File: config.mk
export PLATFORM = asap7
export DESIGN_NAME = spi_slave_responder
export DESIGN_NICKNAME = d
export VERILOG_FILES = /design/src/rtl/spi_slave_responder.sv
export SDC_FILE = /design/constraint.sdc
export NUM_CORES = 1
export LEC_CHECK = 0
export ABC_AREA = 1
export BUFFER_PORTS_ARGS = -buffer_cell BUFx2_ASAP7_75t_R
export CORE_MARGIN = 0.75
export CORE_UTILIZATION = 55
export CORNER = BC
export DETAILED_ROUTE_END_ITERATION = 8
export GPL_ROUTABILITY_DRIVEN = 0
export PLACE_DENSITY = 0.8
export SKIP_LAST_GASP = 1
export SLEW_MARGIN = 30
export SYNTH_ARGS = -nofsm -noshare
export SYNTH_HDL_FRONTEND = slang
export SYNTH_SLANG_ARGS = --single-unit
File: constraint.sdc
# times in ps, capacitances in fF
create_clock -name clk -period 290 [get_ports clk]
set_clock_uncertainty 5 [all_clocks]
set_input_delay 14.5 -clock clk [delete_from_list [all_inputs] [get_ports clk]]
set_output_delay 14.5 -clock clk [all_outputs]
set_load 2 [all_outputs]
File: src/rtl/spi_slave_responder.sv
// SPI mode-0 responder. SCLK, SS_n and MOSI are oversampled in the clk domain.
// Words move MSB-first, and a single holding register feeds the tx shifter.
module spi_slave_responder #(
  parameter int                DATA_W      = 8,
  parameter int                SYNC_STAGES = 2,
  parameter logic [DATA_W-1:0] IDLE_TX     = 8'hFF
) (
  input  logic              clk,
  input  logic              rst,
  input  logic              spi_sclk,
  input  logic              spi_ss_n,
  input  logic              spi_mosi,
  output logic              spi_miso,
  output logic              spi_miso_oe,
  input  logic [DATA_W-1:0] tx_data,
  input  logic              tx_valid,
  output logic              tx_ready,
  output logic [DATA_W-1:0] rx_data,
  output logic              rx_valid,
  output logic              frame_active,
  output logic              tx_underrun
);

  localparam int               CNT_W    = (DATA_W > 1) ? $clog2(DATA_W) : 1;
  localparam logic [CNT_W-1:0] LAST_CNT = CNT_W'(DATA_W - 1);

  typedef enum logic {ST_IDLE = 1'b0, ST_ACTIVE = 1'b1} state_t;

  logic [SYNC_STAGES-1:0] sclk_sync_q, ss_sync_q, mosi_sync_q;
  logic                   sclk_prev_q, ss_prev_q;
  logic                   sclk_s, ss_s, mosi_s;
  logic                   sclk_rise_s, sclk_fall_s, ss_rise_s, ss_fall_s;
  logic                   word_load_s;

  state_t              state_q, state_d;
  logic [DATA_W-1:0]   shift_tx_q, shift_tx_d;
  logic [DATA_W-1:0]   shift_rx_q, shift_rx_d;
  logic [DATA_W-1:0]   hold_q, hold_d;
  logic [DATA_W-1:0]   rx_data_q, rx_data_d;
  logic [CNT_W-1:0]    bit_cnt_q, bit_cnt_d;
  logic                boundary_q, boundary_d;
  logic                tx_ready_q, tx_ready_d;
  logic                rx_valid_q, rx_valid_d;
  logic                underrun_q, underrun_d;
  logic                oe_q, oe_d;
  logic                frame_q, frame_d;
  logic                miso_q, miso_d;

  // Input synchronizers plus one delay stage for edge detection.
  always_ff @(posedge clk or posedge rst) begin
    if (rst) begin
      sclk_sync_q <= '0;
      ss_sync_q   <= '1;
      mosi_sync_q <= '0;
      sclk_prev_q <= 1'b0;
      ss_prev_q   <= 1'b1;
    end else begin
      sclk_sync_q <= {sclk_sync_q[SYNC_STAGES-2:0], spi_sclk};
      ss_sync_q   <= {ss_sync_q[SYNC_STAGES-2:0], spi_ss_n};
      mosi_sync_q <= {mosi_sync_q[SYNC_STAGES-2:0], spi_mosi};
      sclk_prev_q <= sclk_sync_q[SYNC_STAGES-1];
      ss_prev_q   <= ss_sync_q[SYNC_STAGES-1];
    end
  end

  assign sclk_s      = sclk_sync_q[SYNC_STAGES-1];
  assign ss_s        = ss_sync_q[SYNC_STAGES-1];
  assign mosi_s      = mosi_sync_q[SYNC_STAGES-1];
  assign sclk_rise_s = sclk_s & ~sclk_prev_q;
  assign sclk_fall_s = ~sclk_s & sclk_prev_q;
  assign ss_rise_s   = ss_s & ~ss_prev_q;
  assign ss_fall_s   = ~ss_s & ss_prev_q;

  // A deselect in the same clk as an SCLK edge suppresses the boundary reload.
  assign word_load_s = ((state_q == ST_IDLE) && ss_fall_s) ||
                       ((state_q == ST_ACTIVE) && !ss_rise_s && sclk_fall_s && boundary_q);

  // Next-state logic for the frame FSM, both shifters and the tx holding register.
  always_comb begin
    state_d    = state_q;
    shift_tx_d = shift_tx_q;
    shift_rx_d = shift_rx_q;
    hold_d     = hold_q;
    rx_data_d  = rx_data_q;
    bit_cnt_d  = bit_cnt_q;
    boundary_d = boundary_q;
    tx_ready_d = tx_ready_q;
    rx_valid_d = 1'b0;
    underrun_d = 1'b0;
    oe_d       = oe_q;
    frame_d    = frame_q;

    case (state_q)
      ST_IDLE: begin
        if (ss_fall_s) begin
          state_d    = ST_ACTIVE;
          oe_d       = 1'b1;
          frame_d    = 1'b1;
          bit_cnt_d  = '0;
          boundary_d = 1'b0;
        end else begin
          state_d = ST_IDLE;
        end
      end
      ST_ACTIVE: begin
        if (ss_rise_s) begin
          state_d    = ST_IDLE;
          oe_d       = 1'b0;
          frame_d    = 1'b0;
          bit_cnt_d  = '0;
          boundary_d = 1'b0;
        end else if (sclk_rise_s) begin
          shift_rx_d = {shift_rx_q[DATA_W-2:0], mosi_s};
          if (bit_cnt_q == LAST_CNT) begin
            rx_data_d  = {shift_rx_q[DATA_W-2:0], mosi_s};
            rx_valid_d = 1'b1;
            bit_cnt_d  = '0;
            boundary_d = 1'b1;
          end else begin
            bit_cnt_d = bit_cnt_q + CNT_W'(1);
          end
        end else if (sclk_fall_s) begin
          if (boundary_q) begin
            boundary_d = 1'b0;
          end else begin
            shift_tx_d = {shift_tx_q[DATA_W-2:0], 1'b0};
          end
        end else begin
          state_d = ST_ACTIVE;
        end
      end
      default: begin
        state_d = ST_IDLE;
        oe_d    = 1'b0;
        frame_d = 1'b0;
      end
    endcase

    // Transfer needs a full register and capture an empty one, so they never overlap.
    if (word_load_s && !tx_ready_q) begin
      shift_tx_d = hold_q;
      tx_ready_d = 1'b1;
    end else if (word_load_s) begin
      shift_tx_d = IDLE_TX;
      underrun_d = 1'b1;
    end else begin
      underrun_d = 1'b0;
    end

    if (tx_valid && tx_ready_q) begin
      hold_d     = tx_data;
      tx_ready_d = 1'b0;
    end else begin
      hold_d = hold_q;
    end

    miso_d = oe_d & shift_tx_d[DATA_W-1];
  end

  // State and registered outputs.
  always_ff @(posedge clk or posedge rst) begin
    if (rst) begin
      state_q    <= ST_IDLE;
      shift_tx_q <= '0;
      shift_rx_q <= '0;
      hold_q     <= '0;
      rx_data_q  <= '0;
      bit_cnt_q  <= '0;
      boundary_q <= 1'b0;
      tx_ready_q <= 1'b1;
      rx_valid_q <= 1'b0;
      underrun_q <= 1'b0;
      oe_q       <= 1'b0;
      frame_q    <= 1'b0;
      miso_q     <= 1'b0;
    end else begin
      state_q    <= state_d;
      shift_tx_q <= shift_tx_d;
      shift_rx_q <= shift_rx_d;
      hold_q     <= hold_d;
      rx_data_q  <= rx_data_d;
      bit_cnt_q  <= bit_cnt_d;
      boundary_q <= boundary_d;
      tx_ready_q <= tx_ready_d;
      rx_valid_q <= rx_valid_d;
      underrun_q <= underrun_d;
      oe_q       <= oe_d;
      frame_q    <= frame_d;
      miso_q     <= miso_d;
    end
  end

  assign spi_miso     = miso_q;
  assign spi_miso_oe  = oe_q;
  assign tx_ready     = tx_ready_q;
  assign rx_data      = rx_data_q;
  assign rx_valid     = rx_valid_q;
  assign frame_active = frame_q;
  assign tx_underrun  = underrun_q;

endmodule
# Word-level counts from Yosys, hierarchy flattened

Index checks and enable logic that the tools add are counted.

Mux-type cells: 35
Add/subtract/negate cells: 1
Eq/ne operators: 9
Bitwise gates (word level): 11
Reductions and logical operators: 18

Operators with widths:

| cell                  | number |
|---|---|
| $mux W8               | 7 |
| $mux W1               | 19 |
| $mux W3               | 4 |
| $pmux W1 S2           | 4 |
| $logic_and A1 B1 Y1   | 6 |
| $ne A3 B1 Y1 const B  | 2 |
| $not A1 Y1            | 6 |
| $pmux W3 S2           | 1 |
| $reduce_and A3 Y1     | 2 |
| $reduce_bool A3 Y1    | 2 |
| $and A1 B1 Y1         | 5 |
| $reduce_and A5 Y1     | 1 |
| $ne A2 B2 Y1 const B  | 2 |
| $ne A4 B3 Y1 const B  | 1 |
| $ne A4 B4 Y1 const B  | 1 |
| $reduce_and A2 Y1     | 2 |
| $reduce_and A4 Y1     | 1 |
| $add A3 B1 Y3 const B | 1 |
| $eq A3 B3 Y1 const B  | 1 |
| $ne A3 B2 Y1 const B  | 1 |
| $ne A3 B3 Y1 const B  | 1 |
| $logic_not A1 Y1      | 2 |
| $reduce_bool A2 Y1    | 1 |
| $logic_or A1 B1 Y1    | 1 |

Bits in registers: 50
Word-level logic and storage cells: 93
Output and inout port bits: 14
Bits of input ports: 14

# Longest topological paths before layout

Gate-level depths: netlist (run 1).

Depth after elaboration: 10
Mapped depth: 7
Gate-level depth less buffers: 7

# Worst setup path after synthesis (run 1)

OpenSTA, ideal clock, no wires.

Path type: register -> register
Start: register ss_sync_q[1]
End: register rx_data_q[0] (netlist: rx_data[0])
Cell stages (with the launch flop): 7
Required time: 270.4 ps
Path slack: 89.7 ps
Arrival: 180.6 ps
Period minus slack after synthesis: 200.3 ps
Path through: DFFASRHQNx1 > OAI21x1 > INVx4 > AND2x4 > NAND2x2 > BUFx6f > AO21x2

Longest elaborated chain between the ends: 3

Ends and longest elaborated chain:

| what                               | line | text |
|---|---|---|
| from (decl)                        | 29   | `logic [SYNC_STAGES-1:0] sclk_sync_q, ss_sync_q, mosi_sync_q;` |
| from (signal assigned)             | 59   | `ss_sync_q <= {ss_sync_q[SYNC_STAGES-2:0], spi_ss_n};` |
| $and A1 B1 Y1                      | 71   | `assign ss_rise_s = ss_s & ~ss_prev_q;` |
| $not A1 Y1 (no source line)        | --   |  |
| $reduce_and A4 Y1 (no source line) | --   |  |
| to (signal assigned)               | 181  | `rx_data_q <= rx_data_d;` |
| to (decl)                          | 39   | `logic [DATA_W-1:0] rx_data_q, rx_data_d;` |

No other way between the ends.
A chain may end at the register's enable or synchronous reset.

# Worst setup path in the final report (run 1)

Start: register state_q
End: register rx_data_q[2] (netlist: rx_data[2])

Longest elaborated chain between the ends: 1

Ends and longest elaborated chain:

| what                               | line | text |
|---|---|---|
| from (decl)                        | 35   | `state_t state_q, state_d;` |
| from (signal assigned)             | 177  | `state_q <= state_d;` |
| $reduce_and A4 Y1 (no source line) | --   |  |

No other way between the ends.

==> metrics list, run 1 <==
- Length in cells of the worst reg-to-reg path: 7
- From left edge to right edge, the die measures 9.29 microns.
- Worst Path Class, Setup: reg -> reg
- Switching power: 219 uW
* End of the worst hold path: hold_q[0]
- Post-route worst setup slack: 66.1 ps
* Overall via count from detail_route: 2112
- Clock tree from TritonCTS: built
- Dividing the synthesized area by the synthesized cell count gives 0.155 sq um.
- The first routing iteration left 45 violations.
- Clock buffer count from CTS: 5
- Dividing the detail-routed via count by the number of cells gives 5.40.
- The startpoint identified for the worst hold timing path is tx_data[0].
- Element type at the critical path end: register
- After clock tree synthesis, the clock-pin slew on the worst setup and hold paths is 33 ps.
- Crit Reg-Reg Endpoint: rx_data[2]
* First-pass DRT Iterations: 3
- Maximum clock frequency: 4470 MHz
- Of the total power, combinational logic draws 0.275.
* Count of pins on the block boundary: 28
* Unrepaired setup endpoints after global routing: false
* Switch share: 0.335
- Wire length of the first global-routing pass: 873 microns
* Resized Gates After CTS: 0
- Of the total power, the clock network draws 0.237.
* Worst slew pin tran: 100 ps
- Prevailing post-synth register cell: DFFASRHQNx1
- The design draws 656 uW.
- Sum of net half-perimeters after detailed placement: 336 microns
- STA puts the critical path data required time at 315 ps.
- After synthesis, the largest family of logic cells by area is simple AND/OR/NAND/NOR gates.
- Entering global routing, the biggest net connects 26 pins.
- The tightest min-delay check is of the in -> reg type.
- Deepest clock path buffer count: 2
* Setup violation total in the final timing report: 0
- Count of inserted antenna diode cells: 0
- Flop-to-flop setup slack: 66 ps
- Number of remaining DRC errors: 0
- Kind of cell with the highest combined delay on the critical path: simple AND/OR/NAND/NOR gates
- Post-CTS setup buffer count: 0
- Antenna violation net count after detailed routing: 0
- In the global route stage, overall resource usage came out at 0.0778.
* Power density over cell area: 15400 nW/um^2
- Combined area of all synthesized cells: 33.3 sq um
- Of the total power, registers draw 0.488.
* Area of the core region: 58.8 sq um
* Y dimension of the die: 9.29 microns
- Dividing the final minimum period by the clock period gives 0.772.
- In this run the core area contains 28 standard-cell rows.
- Post-placement cell area: 38.8 sq um
- Worst r2r src: state_q
- The routed design could run at a clock period as short as 224 ps.
- For the worst-skew pair, the clock arrives at the later sink with an insertion delay of 42 ps.
- On the worst path, the slowest cell contributes a delay of 62 ps.
* Max-Cap Viols: 0
- STA classifies the critical path startpoint as a register.
- Result of the run: completed
- The number of max-slew violations in the final report is 0.
- Synthesis produced 215 cells.
- For the worst setup path, the data arrival time is 248 ps.
- Area share of xor/xnor cells in the synthesized design: 0
- The cell sitting at the root of the clock tree is a BUFx2.
- The count of endpoints failing hold in the final timing report is 0.
* Post-synthesis compound-gate area fraction: 0.158
* Sequential share of the synthesized area: 0.568
* Number of nets in the finished design: 348
- Global routing finished with a remaining overflow of 0.
* Post-synth ARST share: 1.00
- Synthesis inferred 50 register bits.
* Worst-path cell chain: INVx3 -> OAI21x1 -> INVx4 -> AND2x4 -> NAND2x2 -> NOR2x1 -> AO21x2
* CP Buf/Inv Count: 2
- For this configuration, the core starts out at a cell density of 0.567.
- Num Clock Sinks: 50
- Average wire per cell in the routed design: 1.30 microns
* Vias in the first global route: 2014
- Share of cells above drive strength 1: 0.310
- Adder-Cell Fraction of Synth Area: 0
- P_leak: 0.0185 uW
* Worst Hold Depth: 4
- Cell variety after synth: 21
* Synthesized-area fraction occupied by and/or/nand/nor cells: 0.196
* Top cell type by total area after synthesis: DFFASRHQNx1
- Area share of the largest cell type after synthesis: 0.568
* I/O Buffers: 27
* Fin Setup TNS: 0 ps
- Synthesis-to-finish area growth: 27.5%
- Most frequent cells after synthesis: DFFASRHQNx1, INVx1, NAND2x1
- For this run, the number of Yosys warnings is 1.
- Yosys attributes the largest share of cell area to DFFASRHQNx1, NAND2x1, NOR2x1, INVx1, OAI21x1.
* Critical-path top delay cell: DFFASRHQNx1
- Area enclosed by the die boundary: 86.2 sq um
- Of all nets on the critical path, the largest fanout is 18.
- The internal power of the cells totals 436 uW.
- Wires add up to 508 microns.
- Peak supply drop: 3770 uV
* Layout Cell Area excl Fill: 42.5 sq um
- By instance count, the leading cell after synthesis is DFFASRHQNx1.
* Setup Slack @ Placement: 72.7 ps
* Slew Limit Headroom: 0.687
* # H-tree levels: 2
==> area by class of cell <==
cell class	instances	area, sq um
Multi-Input combinational cell	116	11.8
Tie cell	50	2.19
Fill cell	318	16.3
Clock inverter	1	0.0729
Clock buffer	7	0.831
Tap cell	56	1.63
Sequential cell	50	19.0
Timing Repair Buffer	69	5.07
Inverter	42	1.94
==> worst max path at each step <==
stage | from | endpoint | slack, ps | cells past startpoint
final | state_q | rx_data[2] | 66 | 7
after global routing | state_q | rx_data[2] | 57 | 7
after global placement | ss_sync_q[1] | rx_data[6] | 76 | 5
after detailed placement | state_q | rx_data[1] | 73 | 7
after CTS | ss_sync_q[1] | rx_data[6] | 67 | 5
after floorplan | ss_sync_q[1] | rx_data[0] | 90 | 6
==> layout by cell type, fill, tap and decap left out, types with 4 or more instances in the layout <==
cell type and n:
OAI21x1 12, AOI21x1 9, AND3x1 8, INVx1 39, OA21x2 12, NOR3x1 4, DFFASRHQNx1 50, TIEHIx1 50
AO21x1 9, NOR2x1 21, NAND2x1 25, AO21x2 8, BUFx2 71
==> routing by layer <==
layer	wire length (microns)	part of all wire	vias up	track usage
M1	-	-	851	-
M2	193	0.38	1157	0.175
M3	267	0.53	89	0.156
M4	35	0.069	15	0.0293
M5	11	0.022	0	0.0208
M6	0	0	0	0
M7	0	0	-	0
==> worst reg2reg max path: stages (launching register included) <==
cell	delay [ps]
DFFASRHQNx1	62
INVx3	14
OAI21x1	30
INVx4	14
AND2x4	26
NAND2x2	32
NOR2x1	15
AO21x2	14
==> logic make-up after synthesis <==
group / count (synthesis)
buf+inv: 48
compound gates: 50
flops: 50
simple gates: 66
other cells: 1
==> repair_timing <==
item,4_1_cts,5_1_grt
hold endpoints to repair,21,7
setup endpoints to repair,0,0
hold buffers,32,7
==> per-stage QoR <==
step	hold WS (ps)	instances	utilization
after floorplan	-0.472	264	-
after global placement	10.6	344	0.659
after detailed placement	10.6	344	0.659
after CTS	1.54	384	0.715
after global routing	0.679	391	0.723
final	3.16	391	0.723
==> state kept, by name, indices dropped and copies added (netlist names) <==
signal / count
shift_rx_q: 7
tx_ready: 1
sclk_prev_q: 1
frame_active: 1
bit_cnt_q: 3
boundary_q: 1
spi_miso_oe: 1
ss_prev_q: 1
hold_q: 8
spi_miso: 1
rx_valid: 1
state_q: 1
shift_tx_q: 8
rx_data: 8
sclk_sync_q: 2
mosi_sync_q: 2
ss_sync_q: 2
tx_underrun: 1
==> power by group through the flow <==
stage	combinational, uW	sequential [uW]	clock [uW]
CTS	177	320	157
global route	191	323	165
finish	181	320	155
floorplan	149	320	0
detailed placement	167	326	0
global placement	165	326	0
Note: power is estimated with default switching activity, not from simulation.
==> run 2, diff against run 1 <==
==> constraint.sdc (replaced) <==
# times in ps, capacitances in fF
create_clock -name clk -period 230 [get_ports clk]
set_clock_uncertainty 5 [all_clocks]
set_input_delay 11.5 -clock clk [delete_from_list [all_inputs] [get_ports clk]]
set_output_delay 11.5 -clock clk [all_outputs]
set_load 2 [all_outputs]
==> metrics list, run 2 (synthesis results as in run 1) <==
- Area of the core region: 58.8 sq um (unchanged)
- The endpoint identified for the worst register-to-register timing path is rx_data[0].
- Post-CTS setup buffer count: 0 (unchanged)
- The static leakage power came to 0.0184 uW (-0.10%).
- Share of cells above drive strength 1: 0.317 (+0.00612)
* Maximum clock frequency: 4800 MHz (+7.6%)
- The maximum fanout along the worst path is 18 (unchanged).
* Chip Width: 9.29 microns (unchanged)
- Overall via count from detail_route: 2153 (+1.9%)
* Worst slew pin tran: 97.5 ps (-2.54 ps)
- STA classifies the critical path endpoint as a register.
- The wire length on M3 is 274 microns (+2.6%).
* Period minus WS final: 208 ps (-15.7 ps)
- The die span in y was 9.29 microns (unchanged).
- The boundary pin count is 28 (unchanged).
- The all-layer global routing usage came to 0.0789 (+0.00111).
* Sum of net half-perimeters after detailed placement: 356 microns (+5.8%)
- The worst-case headroom to the max-slew limit was 0.695 (+0.00792).
- The port buffer count came to 27 (unchanged).
- In the layout the commonest cells are BUFx2, DFFASRHQNx1, TIEHIx1, INVx1, NAND2x1.
- The number of buffers added by the clock tree synthesis step came to 5 (unchanged).
- The largest net degree at the start of global routing was 23 (-12%).
- Total routed wire length on the M2 layer: 187 microns (-3.1%)
- Leaving out fill and tap cells, the most frequent cell in the layout is BUFx2.
- The kind of cell with the highest combined delay along the critical path is simple AND/OR/NAND/NOR gates.
- Setup violation total in the final timing report: 0 (unchanged)
- Compared with the post-synthesis result, the final layout area differs by 27.3%.
- Delay of the slowest cell on the worst path: 61 ps (about the same)
- Fin Setup TNS: 0 ps (unchanged)
- Post-DR vias/cell: 5.46 (+1.2%)
* Row cnt: 28 (unchanged)
* Wire length of the first global-routing pass: 884 microns (+1.3%)
* Power density over cell area: 18000 nW/um^2 (+17%)
- Vias in the first global route: 2099 (+4.2%)
- The count of filler cells inserted in the layout was 302 (-5.0%).
- The endpoint arrival time on the critical path was 231 ps (-18 ps).
- Number of nets in the finished design: 352 (+1.1%)
- The total of max-cap violations came to 0 (unchanged).
- The peak supply drop is 4070 uV (+8.1%).
* Type of element launching the critical path: register
* Hold violation total from the final report: 0 (unchanged)
- Length in cells of the worst reg-to-reg path: 7 (unchanged)
* Required @ worst endpoint: 253 ps (-62 ps)
* Buffer cell driving the clock tree root: BUFx2
- The antenna violation net count after detailed routing is 0 (unchanged).
* Worst Hold Margin: 5.31 ps (+2.15 ps)
- Result of the run: completed
- Starting density of the core: 0.567 (unchanged)
* Period utilization: 0.905 (+0.133)
* Global route overflow: 0 (unchanged)
* Routed length on M4: 39 microns (+11%)
- Final WL: 515 microns (+1.4%)
- The placed instance count came to 347 (+0.87%).
- The number of gates resized after cts came to 0 (unchanged).
* Worst-path cell chain: INVx3 -> OAI21x1 -> INVx4 -> AND2x4 -> NAND2x2 -> NOR2x1 -> AO21x2
- TritonCTS built the clock tree.
- The number of DRC markers after the initial detailed-route iteration was 31 (-31%).
* Worst r2r src: state_q
- The clock insertion delay at the later pin of the skew report was 40 ps (about the same).
- The end-of-flow core utilization came to 0.722 (-0.000992).
- The count of non-filler cells in the finished layout was 394 (+0.77%).
* Area enclosed by the die boundary: 86.2 sq um (unchanged)
- Unrepaired setup endpoints after global routing: false
- The number of max-slew violations in the final report came to 0 (unchanged).
- Number of remaining DRC errors: 0 (unchanged)
- The worst hold path belongs to the class in -> async.
- Worst Path Class, Setup: reg -> reg
* Flop-to-flop setup slack: 22 ps (-44 ps)
- The number of sinks on the clock net is 50 (unchanged).
* CP Buf/Inv Count: 2 (unchanged)
* Uppermost routed layer: M5
- The number of H-tree levels is 2 (unchanged).
- The number of antenna diodes came to 0 (unchanged).
- First-pass DRT Iterations: 2 (-1)
* Critical-path top delay cell: DFFASRHQNx1
- Deepest clock path buffer count: 2 (unchanged)
- Clock slew at the register clock pins of the worst setup and hold paths: 29 ps (-4 ps)
- Average wire per cell in the routed design: 1.31 microns (+0.61%)
run 2: cell count changes in the layout (fill, tap and decap cells not counted), sizes merged:
| cell | before | now |
|---|---|---|
| INV | 43 | 42 |
| BUF | 76 | 80 |
run 2: worst max-delay path by stage:
stage,from,depth (start not counted),to,slack [ps]
finish,state_q,7,rx_data[0],22
global route,state_q,7,rx_data[1],12
CTS,state_q,7,rx_data[3],23
detailed placement,state_q,7,rx_data[3],28
global placement,state_q,7,rx_data[2],33
floorplan,ss_sync_q[1],6,rx_data[0],30
run 2: layout make-up:
class                   count  area (sq um)  area share
flip-flops and latches     50          19.0       0.446
tie cells                  50          2.19      0.0515
repair buffers             73          5.41       0.127
clock buffers               7         0.510      0.0120
inverters                  42          1.94      0.0457
multi-input cells         116          11.8       0.279
well taps                  56          1.63      0.0385
run 2: stage by stage:
stage	worst slack (ps)	instance area [sq um]	power [uW]
5_1_grt	12.3	42.5	795
3_5_place_dp	28.4	39.0	624
6_report	21.9	42.5	766
2_1_floorplan	29.7	35.5	592
3_3_place_gp	33.0	39.0	621
4_1_cts	23.2	41.9	765
run 2: worst min-delay path, delay by kind of cell:
| kind | cells | cell delay (ps) |
|---|---|---|
| buffers and inverters | 4 | 67 |
run 2: what timing repair did:
item,in CTS,in global routing
endpoints found under the setup margin,0,0
endpoints found under the hold margin,23,7
hold buffers,33,7
run 2: metal layers:
layer | GRT usage | vias up
M3 | 0.167 | 79
M7 | 0 | -
M5 | 0.0238 | 0
M1 | - | 858
M6 | 0 | 0
M4 | 0.0302 | 17
M2 | 0.164 | 1199
run 2: power by group:
| part | total, uW | internal, uW | switching, uW |
|---|---|---|---|
| logic | 231 | 105 | 125 |
| registers | 401 | 355 | 46.3 |
| clock network | 134 | 40.7 | 92.9 |
| total | 766 | 501 | 264 |
==> run 3, diff against run 2 <==
--- a/config.mk
+++ b/config.mk
@@ -7,11 +7,13 @@
 export LEC_CHECK = 0
 export ABC_AREA = 1
 export BUFFER_PORTS_ARGS = -buffer_cell BUFx2_ASAP7_75t_R
+export CORE_ASPECT_RATIO = 0.75
 export CORE_MARGIN = 0.75
 export CORE_UTILIZATION = 55
 export CORNER = BC
 export DETAILED_ROUTE_END_ITERATION = 8
 export GPL_ROUTABILITY_DRIVEN = 0
+export MAX_ROUTING_LAYER = M5
 export PLACE_DENSITY = 0.8
 export SKIP_LAST_GASP = 1
 export SLEW_MARGIN = 30
==> metrics list, run 3 (synthesis results as in run 1) <==
- The endpoint identified for the worst register-to-register timing path is rx_data[7].
- The area of all placed cells without fillers came to 42.5 sq um (+0.21%).
* Total routing resource utilization after global routing: 0.0988 (+0.0199)
* Setup violation total in the final timing report: 0 (unchanged)
- Worst Path Class, Setup: reg -> reg
- The flow ran to the end, and the final reports show no timing, DRC or antenna violations.
- The slowest stage of the critical path is the DFFASRHQNx1 cell.
* Row cnt: 24 (-14%)
* Worst hold path class: in -> reg
* Peak supply drop: 4490 uV (+10%)
- Traced cell by cell, the critical path runs through INVx3 -> OAI21x1 -> INVx4 -> AND2x4 -> NAND2x2 -> NOR2x1 -> AO21x2.
- The count of filler cells inserted in the layout came to 298 (-1.3%).
- The combined buffer and inverter count along the critical path was 2 (unchanged).
- The total of max-cap violations came to 0 (unchanged).
* Length in cells of the worst reg-to-reg path: 7 (unchanged)
- The number of sinks on the clock net was 50 (unchanged).
- Worst r2r src: state_q
* Power density over cell area: 19300 nW/um^2 (+6.8%)
* Post-CTS setup buffer count: 0 (unchanged)
- Placed Cells: 339 (-2.3%)
- The count of endpoints failing hold in the final timing report was 0 (unchanged).
* P_leak: 0.0187 uW (+1.6%)
- Area of the core region: 58.1 sq um (-1.2%)
- Unrepaired setup endpoints after global routing: false
- The post-layout worst setup margin is 17.0 ps (-4.84 ps).
- The share of final-layout standard cells stronger than drive strength 1 came to 0.319 (+0.00202).
- The first-pass iteration count of the detailed router is 2 (unchanged).
- The maximum fanout along the worst path came to 18 (unchanged).
* Routed length on M4: 54 microns (+38%)
- Post-DR vias/cell: 5.65 (+3.3%)
* Count of inserted antenna diode cells: 0 (unchanged)
* Y dimension of the die: 8.24 microns (-11%)
- The ratio of final minimum period to clock period is 0.926 (+0.0211).
- The delay contributed by the slowest stage of the critical path is 62 ps (about the same).
* # H-tree levels: 2 (unchanged)
- The remaining design rule violation count came to 0 (unchanged).
- The total wire length after detailed routing was 502 microns (-2.5%).
- Buffer cell driving the clock tree root: BUFx2
* Number of DRC markers in iteration 0: 44 (+42%)
- Wire length of the first global-routing pass: 848 microns (-4.1%)
* Sum of net half-perimeters after detailed placement: 351 microns (-1.3%)
- The library cell used most frequently in the layout, excluding fill and tap cells, is BUFx2.
- Average wire per cell in the routed design: 1.30 microns (-0.76%)
- Count of pins on the block boundary: 28 (unchanged)
* Synthesis-to-finish area growth: 27.6%
* Antenna violation net count after detailed routing: 0 (unchanged)
- Final core utilization: 0.732 (+0.0102)
* Setup Slack @ Placement: 23.4 ps (-4.92 ps)
- Data arrival, critical path: 237 ps (+6 ps)
* Required @ worst endpoint: 254 ps (+2 ps)
- Type of element launching the critical path: register
- The count of nets after finishing is 352 (unchanged).
- The number of buffers added by the clock tree synthesis step was 5 (unchanged).
- Maximum clock frequency: 4700 MHz (-2.3%)
* Total routed wire length on the M2 layer: 213 microns (+14%)
- Most frequent cells in the layout: BUFx2, DFFASRHQNx1, TIEHIx1, INVx1, NAND2x1
* Global route overflow: 0 (unchanged)
- Routed length on M3: 223 microns (-19%)
- The horizontal die dimension is 10.5 microns (+13%).
- Fin Setup TNS: 0 ps (unchanged)
- Vias in the first global route: 1966 (-6.3%)
* I/O Buffers: 27 (unchanged)
- The floorplan die area was 86.5 sq um (+0.28%).
- Clock tree from TritonCTS: built
- Starting density of the core: 0.574 (+0.00684)
- Critical Path Start: state_q
* Element type at the critical path end: register
- Clock slew at the register clock pins of the worst setup and hold paths: 34 ps (+5 ps)
- The instance count on the critical path was 7 (unchanged).
- The maximum buffer depth of the clock tree is 2 (unchanged).
- The kind of cell with the highest combined delay along the critical path is simple AND/OR/NAND/NOR gates.
- The slack of the worst reg-to-reg path was 17 ps (-5 ps).
- Pin count of the biggest net entering global routing: 26 (+13%)
- The worst-case headroom to the max-slew limit was 0.705 (+0.00956).
- Worst setup path end: rx_data[7]
* Final Slew Violations: 0 (unchanged)
- The slew at the pin closest to its max-slew limit was 94.5 ps (-3.06 ps).
- Period minus WS final: 213 ps (+4.84 ps)
- Fin cells: 387 (-1.8%)
* Overall via count from detail_route: 2185 (+1.5%)
- The clock insertion delay at the later pin of the skew report was 43 ps (+2 ps).
- The placed standard-cell area is 38.9 sq um (-0.45%).
==> run 3: cell types whose count changed in the layout (fill, tap and decap cells not counted) <==
cell / before / now
BUFx3: 6 / 5
INVx5: 0 / 1
BUFx6f: 0 / 1
BUFx2: 74 / 72
INVx3: 2 / 3
BUFx12: 0 / 1
==> run 3: worst min-delay path by stage <==
stage                          end  cells after the start     start  slack (ps)
global route              tx_ready                      5  tx_valid           1
finish                    tx_ready                      5  tx_valid           3
global placement    mosi_sync_q[0]                      1  spi_mosi           8
floorplan           mosi_sync_q[0]                      0  spi_mosi          -3
detailed placement  sclk_sync_q[0]                      1  spi_sclk           8
CTS                       tx_ready                      5  tx_valid           2
==> run 3: routing by layer <==
layer	part of all wire	track usage	vias to the layer above
M7	0	-	-
M6	0	-	0
M5	0.022	0.0155	0
M4	0.11	0.0285	15
M3	0.44	0.136	125
M2	0.42	0.194	1186
M1	-	-	859
==> run 3: worst reg2reg max path, delay by kind of cell (launching register included) <==
family          cells  stage delay [ps]
simple gates        3               71
flops               1               62
buf+inv             2               26
compound gates      2               36
==> run 3: what timing repair did <==
action / in CTS / in global routing
endpoints found under the hold margin: 26 / 0
hold buffers: 40 / 0
gates resized for setup: 0 / 0
==> run 3: power by group <==
part	internal, uW	switching, uW	total [uW]
clock	66.1	108	174
sequential	355	45.9	401
combinational	115	130	244
==> run 3: cell type report <==
| type | instances | area [sq um] | area share |
|---|---|---|---|
| Clock buffer | 6 | 0.598 | 0.0141 |
| Inverter | 42 | 1.94 | 0.0456 |
| Clock inverter | 2 | 0.175 | 0.00411 |
| Tap cell | 48 | 1.40 | 0.0329 |
| Multi-Input combinational cell | 116 | 11.8 | 0.278 |
| Timing Repair Buffer | 73 | 5.47 | 0.129 |
| Tie cell | 50 | 2.19 | 0.0514 |
| Sequential cell | 50 | 19.0 | 0.446 |
==> run 3: metrics by stage <==
step           power, uW  hold WS [ps]
2_1_floorplan        592         -3.47
3_3_place_gp         625          7.54
3_5_place_dp         626          7.61
4_1_cts              819          2.33
5_1_grt              846          1.30
6_report             820          2.85
